===== config.mk =====
export PLATFORM = ihp-sg13g2
export DESIGN_NAME = ef_smsdac_msenc8
export DESIGN_NICKNAME = d
export VERILOG_FILES = /design/src/rtl/ef_smsdac_msenc8.sv
export SDC_FILE = /design/constraint.sdc
export NUM_CORES = 1
export LEC_CHECK = 0
export BUFFER_PORTS_ARGS = -buffer_cell sg13g2_buf_2
export CORE_MARGIN = 20
export CORE_UTILIZATION = 51
export DETAILED_ROUTE_END_ITERATION = 8
export PLACE_DENSITY = 0.87
export SYNTH_ARGS = -nofsm -noshare
export SYNTH_HDL_FRONTEND = slang
export SYNTH_SLANG_ARGS = --single-unit

===== constraint.sdc =====
create_clock -name clk -period 0.8 [get_ports clk]
set_input_delay 0.08 -clock clk [delete_from_list [all_inputs] [get_ports clk]]
set_output_delay 0.08 -clock clk [all_outputs]
set_load 0.005 [all_outputs]

===== src/rtl/ef_smsdac_msenc8.sv =====
// 8-element mismatch-shaping encoder: 3-level tree of first-order switching blocks, one level
// per pipeline stage. Define EF_SMSDAC_DITH_EN to use LFSR dither for the switching-block choice.
module ef_smsdac_msenc8 #(
    parameter bit IDLE_HOLD = 1'b1
) (
    input  logic       clk,
    input  logic       rst_b,
    input  logic       in_vld,
    input  logic [3:0] d,
    input  logic [6:0] r,
    output logic       lfsr_adv,
    output logic [7:0] u,
    output logic       out_vld
);

    // Returns {extra_to_top, extra_to_bottom, next_bal, next_sgn} for one switching block.
    function automatic logic [3:0] sb_split(input logic odd, input logic bal, input logic sgn,
                                            input logic choose_plus);
        logic plus;
        logic nbal;
        logic nsgn;
        plus = 1'b0;
        nbal = bal;
        nsgn = sgn;
        if (odd) begin
            if (!bal) begin
                plus = ~sgn;
                nbal = 1'b1;
            end else begin
                plus = choose_plus;
                nbal = 1'b0;
                nsgn = choose_plus;
            end
        end
        return {odd & plus, odd & ~plus, nbal, nsgn};
    endfunction

    logic [3:0]      d0_q, d0_d;
    logic            v0_q, v0_d;
    logic [1:0][2:0] c1_q, c1_d;
    logic            v1_q, v1_d;
    logic [3:0][1:0] c2_q, c2_d;
    logic            v2_q, v2_d;
    logic [7:0]      u_q, u_d;
    logic            ov_q, ov_d;
    logic [6:0]      bal_q, bal_d;
    logic [6:0]      sgn_q, sgn_d;

    logic [6:0]      dith;
    logic [6:0][3:0] sp;
    logic [7:0]      leaf;

`ifdef EF_SMSDAC_DITH_EN
    assign dith     = r;
    assign lfsr_adv = v0_q | v1_q | v2_q;
`else
    // All-ones dither makes every free choice split +1 (extra unit to the top branch).
    logic unused_r;
    assign unused_r = ^r;
    assign dith     = 7'h7F;
    assign lfsr_adv = 1'b0;
`endif

    always_comb begin
        bal_d = bal_q;
        sgn_d = sgn_q;
        leaf  = 8'h00;

        d0_d = (d > 4'd8) ? 4'd8 : d;
        v0_d = in_vld;

        // Root: 0..8 split into two 0..4 counts
        sp[0]   = sb_split(d0_q[0], bal_q[0], sgn_q[0], dith[0]);
        c1_d[0] = d0_q[3:1] + {2'b00, sp[0][3]};
        c1_d[1] = d0_q[3:1] + {2'b00, sp[0][2]};
        if (v0_q) begin
            bal_d[0] = sp[0][1];
            sgn_d[0] = sp[0][0];
        end
        v1_d = v0_q;

        for (int n = 1; n < 3; n++) begin
            sp[n] = sb_split(c1_q[n-1][0], bal_q[n], sgn_q[n], dith[n]);
            c2_d[2*(n-1)]   = c1_q[n-1][2:1] + {1'b0, sp[n][3]};
            c2_d[2*(n-1)+1] = c1_q[n-1][2:1] + {1'b0, sp[n][2]};
            if (v1_q) begin
                bal_d[n] = sp[n][1];
                sgn_d[n] = sp[n][0];
            end
        end
        v2_d = v1_q;

        // Leaves: a count of 2 lights both elements, a count of 1 goes where the block steers it
        for (int k = 0; k < 4; k++) begin
            sp[3+k] = sb_split(c2_q[k][0], bal_q[3+k], sgn_q[3+k], dith[3+k]);
            leaf[2*k]   = c2_q[k][1] | sp[3+k][3];
            leaf[2*k+1] = c2_q[k][1] | sp[3+k][2];
            if (v2_q) begin
                bal_d[3+k] = sp[3+k][1];
                sgn_d[3+k] = sp[3+k][0];
            end
        end

        if (v2_q) begin
            u_d = leaf;
        end else if (IDLE_HOLD) begin
            u_d = u_q;
        end else begin
            u_d = 8'h00;
        end
        ov_d = v2_q;
    end

    always_ff @(posedge clk) begin
        if (!rst_b) begin
            d0_q  <= '0;
            v0_q  <= 1'b0;
            c1_q  <= '0;
            v1_q  <= 1'b0;
            c2_q  <= '0;
            v2_q  <= 1'b0;
            u_q   <= '0;
            ov_q  <= 1'b0;
            bal_q <= '1;
            sgn_q <= '0;
        end else begin
            d0_q  <= d0_d;
            v0_q  <= v0_d;
            c1_q  <= c1_d;
            v1_q  <= v1_d;
            c2_q  <= c2_d;
            v2_q  <= v2_d;
            u_q   <= u_d;
            ov_q  <= ov_d;
            bal_q <= bal_d;
            sgn_q <= sgn_d;
        end
    end

    assign u       = u_q;
    assign out_vld = ov_q;

endmodule


## Word level (Yosys, flattened, before mapping)

Cells that the tools add are included.

| storage, ports and cells | value |
|---|---|
| register bits | 44 |
| latch bits | 0 |
| bits in writable memories | 0 |
| memory bits (read-only) | 0 |
| input port bits | 14 |
| word-level logic and storage cells | 108 |
| memories | 0 |

| operators by class | value |
|---|---|
| add/sub/neg operators | 6 |
| multiply operators | 0 |
| div/mod/pow operators | 0 |
| $lt $le $gt $ge | 1 |
| eq/ne operators | 0 |
| shift operators | 0 |
| mux-type cells | 22 |
| bitwise operators | 37 |
| reductions and logical operators | 15 |

Operators by type and width:

| operator | number |
|---|---|
| 2-to-1 mux 1 bit | 21 |
| AND reduction 3 bit | 7 |
| inverter 1 bit | 15 |
| AND 1 bit | 14 |
| AND reduction 2 bit | 7 |
| adder 2 x 1 -> 2 bit | 4 |
| bitwise OR 1 bit | 8 |
| adder 3 x 1 -> 3 bit | 2 |
| > comparator 4 bit, second input constant | 1 |
| 2-to-1 mux 4 bit | 1 |
| OR reduction 2 bit | 1 |

## Longest topological paths before layout

Gate-level depths: netlist of the first run.

| logic depth | value |
|---|---|
| depth after elaboration | 6 |
| mapped depth | 4 |
| gate-level depth less buffers | 3 |

## Least setup slack after synthesis of the first run

No wires, ideal clock.

| timing | value |
|---|---|
| path kind | register to register |
| start | reg sgn_q[0] |
| end | reg c1_q[5] (netlist name) |
| library setup time | 0.118 ns |
| arrival | 0.598 ns |
| required time | 0.682 ns |
| setup slack | 0.084 ns |
| stages on the path, launching flop included | 4 |
| path buffers | 0 |
| cell sequence | dfrbpq_1 -> nor2b_2 -> nand4_1 -> mux2_1 |

| between the ends | value |
|---|---|
| cells in the longest elaborated chain, start to end | 6 |

Ends and longest elaborated chain:

| element | line | text |
|---|---|---|
| start: declaration | 47 | `logic [6:0] sgn_q, sgn_d;` |
| start signal: assignment | 136 | `sgn_q <= sgn_d;` |
| inverter 1 bit | 27 | `plus = ~sgn;` |
| 2-to-1 mux 1 bit | 26 | `if (!bal) begin` |
| 2-to-1 mux 1 bit | 25 | `if (odd) begin` |
| inverter 1 bit | 35 | `return {odd & plus, odd & ~plus, nbal, nsgn};` |
| AND 1 bit | 35 |  |
| adder 3 x 1 -> 3 bit | 75 | `c1_d[1] = d0_q[3:1] + {2'b00, sp[0][2]};` |
| end signal: assignment | 118 | `c1_q <= '0;` |
| end signal: assignment | 129 | `c1_q <= c1_d;` |
| end: declaration | 40 | `logic [1:0][2:0] c1_q, c1_d;` |

Every way passes these cells.
A chain may end at the register's enable or synchronous reset.

## Worst setup path in the final report of the first run

| timing | value |
|---|---|
| start | reg sgn_q[2] |
| end | reg c2_q[6] (netlist name) |

| between the ends | value |
|---|---|
| cells in the longest elaborated chain, start to end | 6 |

Ends and longest elaborated chain:

| element | line | text |
|---|---|---|
| inverter 1 bit | 27 |  |
| 2-to-1 mux 1 bit | 26 |  |
| 2-to-1 mux 1 bit | 25 |  |
| inverter 1 bit | 35 |  |
| AND 1 bit | 35 |  |
| adder 2 x 1 -> 2 bit | 85 | `c2_d[2*(n-1)+1] = c1_q[n-1][2:1] + {1'b0, sp[n][2]};` |
| end signal: assignment | 120 | `c2_q <= '0;` |
| end signal: assignment | 131 | `c2_q <= c2_d;` |
| end: declaration | 42 | `logic [3:0][1:0] c2_q, c2_d;` |

Every way passes these cells.

==> run summary, run 1 <==
Final Wtd Congestion -> 0.490
Tot Pwr -> 0.00405 W
Core Box Area -> 0.00652 mm^2
initial antenna violation count -> 0
ANT cells -> 0
critical path arrival -> 0.85 ns
GRT Max-Usage Layer -> Metal2
Clock transition at path regs -> 0.04 ns
GRT Total Usage -> 0.0448
worst-skew pair later-pin latency -> 0.23 ns
share of Yosys cell area claimed by the top area cell type -> 0.620
Filler cells -> 315
final setup margin -> 0.0459 ns
VDD IR max -> 0.00421 V
max_cap viols -> 0
Final Hold Vio Count -> 0
first-pass GRT wire length -> 7550 um
die area -> 0.0150 mm^2
status -> completed
Cell Pwr Density -> 958 mW/mm^2
hold slack final -> 0.0687 ns
Yosys reg bits -> 44
CP required -> 0.89 ns
IO buf count -> 15
Hold WC Path Type -> in2reg
grt ovf -> 0
hold_sp -> rst_b
end of the critical path -> c2_q[6]$_SDFF_PN0_
post-DR vias/cell -> 5.14
Crit Reg-Reg Startpoint -> sgn_q[2]$_SDFFE_PN0P_
Max Freq -> 1.33 GHz
number of global-route vias before repair -> 1324
DR pass1 iterations -> 4
Inst Count DP -> 247
crit path time final -> 0.754 ns
Num Clock Sinks -> 44
Iteration-0 DRC Markers -> 63
most numerous cell in the Yosys netlist -> dfrbpq_1
crit path capture type -> register
die height -> 123 um
mapped cell area -> 0.00347 mm^2
layout cell share with drive strength beyond 1 -> 0.124
syn avg cell area -> 18.8 um^2
Pleak -> 165 nW
final wirelength -> 4630 um
period utilization -> 0.943
r2r setup slk -> 0.05 ns
Syn. warnings -> 1
Well Taps -> 0
Finished Layout Cells -> 267
Final Skew -> 0.00276 ns
Critical Path Source Type -> register
GR Util Metal4 -> 0
critical path class -> reg2reg
top cells by area, synth -> dfrbpq_1, a21oi_1, o21ai_1
cell accounting for the most synthesized area -> dfrbpq_1
worst slack, placed -> 0.0287 ns
Vias -> 1373
Initial Utilization -> 0.533
max-slew violations -> 0
# setup viols final -> 0
pin count of the biggest net entering global routing -> 9
CTS tree -> built
crit path max fanout -> 4
CTS Buffer Depth -> 2
Primary FF master, synth -> dfrbpq_1
Seq/Total Area, Yosys -> 0.620
Layout area overhead -> 21.7%
CTS buffer count -> 9
design area -> 0.00423 mm^2
# nets final -> 279
io pins -> 24
DRC Markers -> 0
distinct cell type count after synthesis -> 20
r2r endpoint -> c2_q[6]$_SDFF_PN0_
post-DP HPWL -> 3340 um
grt Metal3 use -> 0.0604
width of the chip -> 123 um
Synth Instances -> 185
htree depth -> 3
Worst R2R Path Depth -> 3
most instantiated cells after synthesis -> dfrbpq_1, a21oi_1, o21ai_1
Cell Rows -> 21
Slew HR -> 0.930
max-fanout violation count -> 0
Worst setup startpoint -> sgn_q[2]$_SDFFE_PN0P_
worst-margin pin slew -> 0.174 ns
hold path depth -> 2
Metal2 usage -> 0.128
Routed wire per std cell -> 17.3 um
DRT antenna net count -> 0
DP Area -> 0.00397 mm^2
clock root buffer -> buf_4
how the worst min path moves through the flow:
stage                                    end  slack [ns]
final                     out_vld$_SDFF_PN0_        0.07
after global routing      out_vld$_SDFF_PN0_        0.05
after CTS                 d0_q[3]$_SDFF_PN0_       0.002
after detailed placement  d0_q[1]$_SDFF_PP0_        0.23
after global placement    d0_q[2]$_SDFF_PP0_        0.23
after floorplan           d0_q[0]$_SDFF_PP0_        0.17
placed cells by master, fill, tap and decap left out:
cell type and n:
tiehi 44, nand3b_1 6, buf_1 11, dlygate4sd3_1 5, nand2b_1 6, tielo 1, or3_1 5, nand2_2 1
dfrbpq_1 42, buf_8 1, inv_1 15, buf_4 10, nand2_1 2, and2_1 9, nand4_1 2, a21oi_1 35
nand2b_2 1, or3_2 1, mux2_1 2, and3_1 7, buf_2 16, dfrbpq_2 2, nor2b_1 6, o21ai_1 34
nor2_1 2, nor2b_2 1
layout make-up:
type | count | area (um^2) | share of cell area
clock inverters | 4 | 21.8 | 0.00515
inverters | 11 | 59.9 | 0.0142
multi-input cells | 120 | 1180 | 0.280
tie cells | 45 | 327 | 0.0773
clock buffers | 9 | 131 | 0.0309
repair buffers | 34 | 345 | 0.0815
flip-flops and latches | 44 | 2160 | 0.511
layer usage:
layer,vias to the layer above,part of all wire,wire (um)
Metal1,793,-,-
Metal2,558,0.60,2770
Metal4,0,0.015,71
Metal5,-,0,0
Metal3,22,0.39,1790
registers in the layout, indices dropped and copies added (netlist names):
register	flops
c2_q	8
u	8
bal_q	7
sgn_q	7
c1_q	6
d0_q	4
out_vld	1
ov_d	1
v0_q	1
v1_q	1
metrics by stage:
step	TNS, ns	util
final	0	0.649
after global routing	-0.0162	0.649
after CTS	0	0.642
after detailed placement	0	0.609
after global placement	0	0.609
after floorplan	0	-
report_power, final:
part | switching (W) | internal, W
clock | 0.000467 | 0.000428
combinational | 0.0000789 | 0.0000650
sequential | 0.0000274 | 0.00298
repair_timing:
| item | CTS | global route |
|---|---|---|
| hold buffers | 4 | 1 |
| setup buffers | 0 | 2 |
| hold endpoints to repair | 4 | 1 |
| setup endpoints to repair | 0 | 4 |
| resized for setup | 0 | 4 |
cells by family after synthesis:
logic type / share of synthesized area
AND/OR/NAND/NOR: 0.148
flip-flops: 0.620
multiplexers: 0.0104
other: 0.00418
AO/OA/AOI/OAI: 0.180
buffers and inverters: 0.0371
critical path: stages, from the launching register on:
cell	delay [ns]
dfrbpq_1	0.20
nor2b_1	0.19
nand3b_1	0.12
a21oi_1	0.11
Note: power is estimated with default switching activity, not from simulation.
==> run 2: changes to the inputs <==
Settings changed: CORE_UTILIZATION 51 to 52, CTS_BUF_LIST from default to sg13g2_buf_8, PLACE_DENSITY 0.87 to 0.88.
==> run 2 against run 1 <==
Against the previous run:
- clock skew fell by 0.0015 ns
- non-clock buffer count decreased by 5
- count of clock-buffer cells in the layout stayed put
- via count is 0.51% higher
- routed wire length shrank 0.11%
- combinational power fell by 10%
- final cell count is 1.9% lower
- first-iteration DRC count is 14% higher
- global-route usage is 0.44 points higher
- sequential share of layout area hardly changed
- hold slack worse by 0.0074 ns
- clock power up 52%
- critical path type unchanged
- highest routed layer unchanged
==> run summary, run 2 (synthesis results as in run 1) <==
crit path time final -> 0.747 ns (was 0.754 ns)
Clk network pwr share -> 0.301 (was 0.221)
P_sw -> 0.000621 W (was 0.000573 W)
number of global-route vias before repair -> 1407 (was 1324)
crit-path cells -> nor2b_2, buf_1, or3_2, a21oi_1 (was nor2b_1, nand3b_1, a21oi_1)
number of stages on the worst setup path -> 4 (was 3)
IO buf count -> 15 (unchanged)
Routed wire per std cell -> 17.6 um (was 17.3 um)
Finished Layout Cells -> 262 (was 267)
most common cell after layout, fill and taps aside -> tiehi (unchanged)
Hold WC Path Type -> in2reg (unchanged)
htree depth -> 3 (unchanged)
crit path max fanout -> 4 (unchanged)
max_cap viols -> 0 (unchanged)
ANT cells -> 0 (unchanged)
crit path capture type -> register (unchanged)
width of the chip -> 122 um (was 123 um)
Metal3 WL -> 1830 um (was 1790 um)
Core Box Area -> 0.00613 mm^2 (was 0.00652 mm^2)
Final Wtd Congestion -> 0.485 (was 0.490)
VDD IR max -> 0.00809 V (was 0.00421 V)
Num Clock Sinks -> 44 (unchanged)
worst-skew pair later-pin latency -> 0.17 ns (was 0.23 ns)
sw frac -> 0.138 (was 0.141)
design area -> 0.00423 mm^2 (about the same)
Cell Rows -> 20 (was 21)
cell family with most CP delay -> simple AND/OR/NAND/NOR gates (unchanged)
worst-margin pin slew -> 0.167 ns (was 0.174 ns)
Critical Path Source Type -> register (unchanged)
Combinational Power Share -> 0.029 (was 0.036)
Iteration-0 DRC Markers -> 72 (was 63)
slowest cell delay on critical path -> 0.19 ns (was 0.20 ns)
period utilization -> 0.934 (was 0.943)
die height -> 122 um (was 123 um)
Vias -> 1380 (was 1373)
worst slack, placed -> 0.0355 ns (was 0.0287 ns)
hold slack final -> 0.0613 ns (was 0.0687 ns)
wire length on Metal4 -> 143 um (was 71 um)
max-fanout violation count -> 0 (unchanged)
Well Taps -> 0 (unchanged)
Slew HR -> 0.933 (was 0.930)
most frequent cells in the layout -> tiehi, dfrbpq_1, a21oi_1, o21ai_1 (was tiehi, dfrbpq_1, a21oi_1, o21ai_1, buf_2)
hold path depth -> 2 (unchanged)
post-DR vias/cell -> 5.27 (was 5.14)
Final Skew -> 0.00123 ns (was 0.00276 ns)
DP Area -> 0.00398 mm^2 (was 0.00397 mm^2)
pin count of the biggest net entering global routing -> 9 (unchanged)
Max Freq -> 1.34 GHz (was 1.33 GHz)
setup_tns -> 0 ns (unchanged)
CTS Buffer Depth -> 2 (unchanged)
post-DP HPWL -> 3560 um (was 3340 um)
critical path arrival -> 0.79 ns (was 0.85 ns)
status -> completed (unchanged)
# setup viols final -> 0 (unchanged)
Cell Pwr Density -> 1070 mW/mm^2 (was 958 mW/mm^2)
critical path class -> reg2reg (unchanged)
grt ovf -> 0 (unchanged)
GRT Total Usage -> 0.0492 (was 0.0448)
CTS buffer count -> 9 (unchanged)
DR pass1 iterations -> 4 (unchanged)
final setup margin -> 0.0527 ns (was 0.0459 ns)
layout cell share with drive strength beyond 1 -> 0.122 (was 0.124)
DRT antenna net count -> 0 (unchanged)
max-slew violations -> 0 (unchanged)
WL Metal2 -> 2650 um (was 2770 um)
Flop pwr share -> 0.671 (was 0.744)
unrepaired setup endpoints after global routing -> false
# nets final -> 274 (was 279)
Clock transition at path regs -> 0.03 ns (was 0.04 ns)
first-pass GRT wire length -> 7860 um (was 7550 um)
Final Hold Vio Count -> 0 (unchanged)
DRC Markers -> 0 (unchanged)
Initial Utilization -> 0.567 (was 0.533)
Worst R2R Path Depth -> 4 (was 3)
Buf+Inv Stages, Crit Path -> 1 (was 0)
clock root buffer -> buf_8 (was buf_4)
die area -> 0.0148 mm^2 (was 0.0150 mm^2)
Pleak -> 143 nW (was 165 nW)
initial antenna violation count -> 0 (unchanged)
io pins -> 24 (unchanged)
Layout area overhead -> 21.6% (was 21.7%)
internal cell power -> 0.00389 W (was 0.00348 W)
CP required -> 0.84 ns (was 0.89 ns)
CTS tree -> built (unchanged)
Inst Count DP -> 249 (was 247)
slowest stage cell, crit path -> dfrbpq_2 (was dfrbpq_1)
final wirelength -> 4620 um (was 4630 um)
## run 2: cell types whose count changed in the layout (fill, tap and decap cells not counted)
cell / before / now
buf_1: 11 / 12
buf_2: 16 / 15
buf_4: 10 / 1
buf_8: 1 / 10
dlygate4sd3_1: 5 / 0
## run 2: worst paths after layout
check                           slack, ns                  start            endpoint
worst min-delay path                 0.06                   d[0]  d0_q[0]$_SDFF_PP0_
worst max-delay path                 0.05  sgn_q[0]$_SDFFE_PN0P_  c1_q[1]$_SDFF_PN0_
worst max register to register       0.05  sgn_q[0]$_SDFFE_PN0P_  c1_q[1]$_SDFF_PN0_
worst min register to register       0.28        v0_q$_SDFF_PN0_     v1_q$_SDFF_PN0_
## run 2: through the flow
| stage | power (W) | utilization |
|---|---|---|
| floorplan | 0.00312 | - |
| global placement | 0.00316 | 0.649 |
| detailed placement | 0.00317 | 0.649 |
| CTS | 0.00455 | 0.687 |
| global route | 0.00467 | 0.689 |
| finish | 0.00451 | 0.689 |
## run 2: power groups by stage
stage	Clock, W	Combinational (W)	Sequential (W)
after floorplan	0	0.0000846	0.00304
after global placement	0	0.000120	0.00304
after detailed placement	0	0.000125	0.00305
after CTS	0.00140	0.000125	0.00302
after global routing	0.00149	0.000148	0.00303
final	0.00136	0.000129	0.00302
## run 2: layout make-up
cell class	instances	area, um^2
Clock buffer	9	212
Clock inverter	4	21.8
Tie cell	45	327
Fill cell	279	1910
Inverter	11	59.9
Timing Repair Buffer	29	261
Sequential cell	44	2160
Multi-Input combinational cell	120	1180
## run 2: worst reg2reg max path, stage by stage, from the launching register on
cell,delay [ns]
dfrbpq_2,0.19
nor2b_2,0.09
buf_1,0.09
or3_2,0.18
a21oi_1,0.07
## run 2: repair_timing
action                                  in CTS  in global routing
hold buffers                                 0                  0
resized for setup                            0                  4
setup buffers                                0                  0
endpoints found under the setup margin       0                  3
endpoints found under the hold margin        0                  0
## run 2: metal layers
layer	track usage	up-vias	part of all wire
Metal1	-	788	-
Metal2	0.135	568	0.57
Metal3	0.0695	24	0.40
Metal4	0	0	0.031
Metal5	0	-	0
==> run 3: changes to the inputs <==
Settings changed: ABC_AREA from default to 1, CORE_UTILIZATION 52 to 47, PLACE_DENSITY 0.88 to 0.81.
==> run 3 against run 2 <==
Against the previous run:
- count of clock-buffer cells in the layout is the same
- clock skew is essentially flat
- synthesized cell count grew 21%
- sequential share of layout area shrank 0.76 points
- via count shrank 2.0%
- critical path type unchanged
- largest power group unchanged
==> run summary, run 3 <==
status -> completed (unchanged)
Filler cells -> 383 (was 279)
CTS Buffer Depth -> 2 (unchanged)
IO buf count -> 15 (unchanged)
io pins -> 24 (unchanged)
Synth Instances -> 223 (was 185)
clock root buffer -> buf_8 (unchanged)
most instantiated cells after synthesis -> dfrbpq_1, inv_1, nand2_1 (was dfrbpq_1, a21oi_1, o21ai_1)
DRT antenna net count -> 0 (unchanged)
sw frac -> 0.139 (was 0.138)
most common cell after layout, fill and taps aside -> inv_1 (was tiehi)
Combinational Power Share -> 0.026 (was 0.029)
Layout area overhead -> 19.6% (was 21.6%)
Multi-input gate area -> 0.00109 mm^2 (was 0.00118 mm^2)
initial antenna violation count -> 0 (unchanged)
layout cell share with drive strength beyond 1 -> 0.117 (was 0.122)
Hold WC Path Type -> in2reg (unchanged)
Cell Rows -> 22 (was 20)
crit path time final -> 0.752 ns (was 0.747 ns)
GRT Total Usage -> 0.0415 (was 0.0492)
# setup viols final -> 0 (unchanged)
unrepaired setup endpoints after global routing -> true (was false)
crit path capture type -> register (unchanged)
ANT cells -> 0 (unchanged)
Worst R2R Path Depth -> 6 (was 4)
Metal3 WL -> 1670 um (was 1830 um)
Max Freq -> 1.33 GHz (was 1.34 GHz)
worst-skew pair later-pin latency -> 0.17 ns (about the same)
critical path class -> reg2reg (unchanged)
Hold Buf Count CTS -> 0 (unchanged)
# nets final -> 310 (was 274)
mapped cell area -> 0.00359 mm^2 (was 0.00347 mm^2)
DRC Markers -> 0 (unchanged)
Syn. warnings -> 1 (unchanged)
Tot Pwr -> 0.00449 W (was 0.00451 W)
final setup margin -> 0.0478 ns (was 0.0527 ns)
Final Hold Vio Count -> 0 (unchanged)
width of the chip -> 127 um (was 122 um)
crit path max fanout -> 3 (was 4)
Cell Pwr Density -> 1050 mW/mm^2 (was 1070 mW/mm^2)
final wirelength -> 4250 um (was 4620 um)
wire length on Metal4 -> 46 um (was 143 um)
cell accounting for the most synthesized area -> dfrbpq_1 (unchanged)
Crit Reg-Reg Startpoint -> bal_q[0]$_SDFFE_PN1P_ (was sgn_q[0]$_SDFFE_PN0P_)
first-pass GRT wire length -> 7320 um (was 7860 um)
distinct cell type count after synthesis -> 24 (was 20)
hold slack final -> 0.0589 ns (was 0.0613 ns)
grt ovf -> 0 (unchanged)
Final Wtd Congestion -> 0.497 (was 0.485)
worst-margin pin slew -> 0.168 ns (was 0.167 ns)
Primary FF master, synth -> dfrbpq_1 (unchanged)
die area -> 0.0162 mm^2 (was 0.0148 mm^2)
r2r setup slk -> 0.05 ns (about the same)
max_cap viols -> 0 (unchanged)
Well Taps -> 0 (unchanged)
Worst setup startpoint -> bal_q[0]$_SDFFE_PN1P_ (was sgn_q[0]$_SDFFE_PN0P_)
most frequent cells in the layout -> inv_1, tiehi, dfrbpq_1, nand2_1, nor2_1 (was tiehi, dfrbpq_1, a21oi_1, o21ai_1)
Core Box Area -> 0.00722 mm^2 (was 0.00613 mm^2)
syn avg cell area -> 16.1 um^2 (was 18.8 um^2)
period utilization -> 0.940 (was 0.934)
hold path depth -> 3 (was 2)
storage element area -> 0.00216 mm^2 (about the same)
DR pass1 iterations -> 4 (unchanged)
post-DR vias/cell -> 4.54 (was 5.27)
Yosys reg bits -> 44 (unchanged)
Final Skew -> 0.00166 ns (was 0.00123 ns)
P_sw -> 0.000624 W (was 0.000621 W)
setup_tns -> 0 ns (unchanged)
post-DP HPWL -> 3300 um (was 3560 um)
pin count of the biggest net entering global routing -> 9 (unchanged)
die height -> 127 um (was 122 um)
max-slew violations -> 0 (unchanged)
Iteration-0 DRC Markers -> 41 (was 72)
Seq/Total Area, Yosys -> 0.600 (was 0.620)
Routed wire per std cell -> 14.3 um (was 17.6 um)
Slew HR -> 0.933 (about the same)
most numerous cell in the Yosys netlist -> dfrbpq_1 (unchanged)
top cells by area, synth -> dfrbpq_1, inv_1, nand2_1 (was dfrbpq_1, a21oi_1, o21ai_1)
CTS tree -> built (unchanged)
Clock transition at path regs -> 0.03 ns (about the same)
Flop pwr share -> 0.669 (was 0.671)
share of Yosys cell area claimed by the top area cell type -> 0.600 (was 0.620)
Critical Path Source Type -> register (unchanged)
WL Metal2 -> 2530 um (was 2650 um)
internal cell power -> 0.00387 W (was 0.00389 W)
htree depth -> 3 (unchanged)
number of global-route vias before repair -> 1319 (was 1407)
VDD IR max -> 0.0188 V (was 0.00809 V)
hold_sp -> in_vld (was d[0])
max-fanout violation count -> 0 (unchanged)
critical path arrival -> 0.81 ns (was 0.79 ns)
Vias -> 1353 (was 1380)
CTS buffer count -> 9 (unchanged)
CP required -> 0.85 ns (was 0.84 ns)
worst slack, placed -> 0.0261 ns (was 0.0355 ns)
Pleak -> 205 nW (was 143 nW)
Num Clock Sinks -> 44 (unchanged)
Initial Utilization -> 0.497 (was 0.567)
Clk network pwr share -> 0.304 (was 0.301)
run 3: cell types whose count changed in the layout (fill, tap and decap cells not counted), sizes merged, moves of 5 or more:
cell    delta
a21oi     -13
and3       -7
inv       +33
nand2     +25
nand3      +7
nand3b     -6
nor2      +24
nor3      +10
o21ai     -25
or3        -5
run 3: area by class of cell:
type	count	area share
inverter	44	0.0574
multi-input combinational	126	0.254
sequential	44	0.503
clock inverter	4	0.00507
clock buffer	9	0.0494
timing repair buffer	26	0.0545
tie	45	0.0760
run 3: cell families (layout without fill, tap and decap cells):
logic type | count (synthesis) | after routing | synth area share
flip-flops | 44 | 44 | 0.600
AND/OR/NAND/NOR | 89 | 89 | 0.201
XOR/XNOR | 2 | 2 | 0.00808
buffers and inverters | 51 | 83 | 0.0929
other | 2 | 45 | 0.00404
AO/OA/AOI/OAI | 35 | 35 | 0.0939
run 3: critical path, stage by stage, from the launching register on:
cell and delay (ns):
dfrbpq_2 0.19, inv_4 0.03, nand3_1 0.14, nor3_2 0.13, nand2_1 0.08, nand2_1 0.04
nor2_1 0.03
run 3: final timing paths:
check                                          end
worst min register to register     v1_q$_SDFF_PN0_
worst min-delay path               v0_q$_SDFF_PN0_
worst max register to register  c1_q[5]$_SDFF_PN0_
worst max-delay path            c1_q[5]$_SDFF_PN0_
run 3: power by group through the flow:
stage / Combinational (W) / Clock, W / Sequential, W
CTS: 0.000116 / 0.00141 / 0.00300
global route: 0.000138 / 0.00150 / 0.00301
finish: 0.000119 / 0.00137 / 0.00301
global placement: 0.000112 / 0 / 0.00303
floorplan: 0.0000884 / 0 / 0.00302
detailed placement: 0.000116 / 0 / 0.00303
run 3: per-stage QoR:
step | std cells | util | area, um^2
after detailed placement | 284 | 0.560 | 4040
after global placement | 284 | 0.560 | 4040
after global routing | 298 | 0.595 | 4300
final | 298 | 0.595 | 4300
after CTS | 297 | 0.592 | 4280
after floorplan | 266 | - | 3900
run 3: timing repair:
| item | CTS | global route |
|---|---|---|
| resized for setup | 0 | 6 |
| endpoints found under the hold margin | 0 | 0 |
| endpoints found under the setup margin | 0 | 9 |
| setup buffers | 0 | 1 |
run 3: routing by layer:
metal	part of all wire	track usage
Metal5	0	0
Metal4	0.011	0
Metal3	0.39	0.0593
Metal2	0.60	0.114
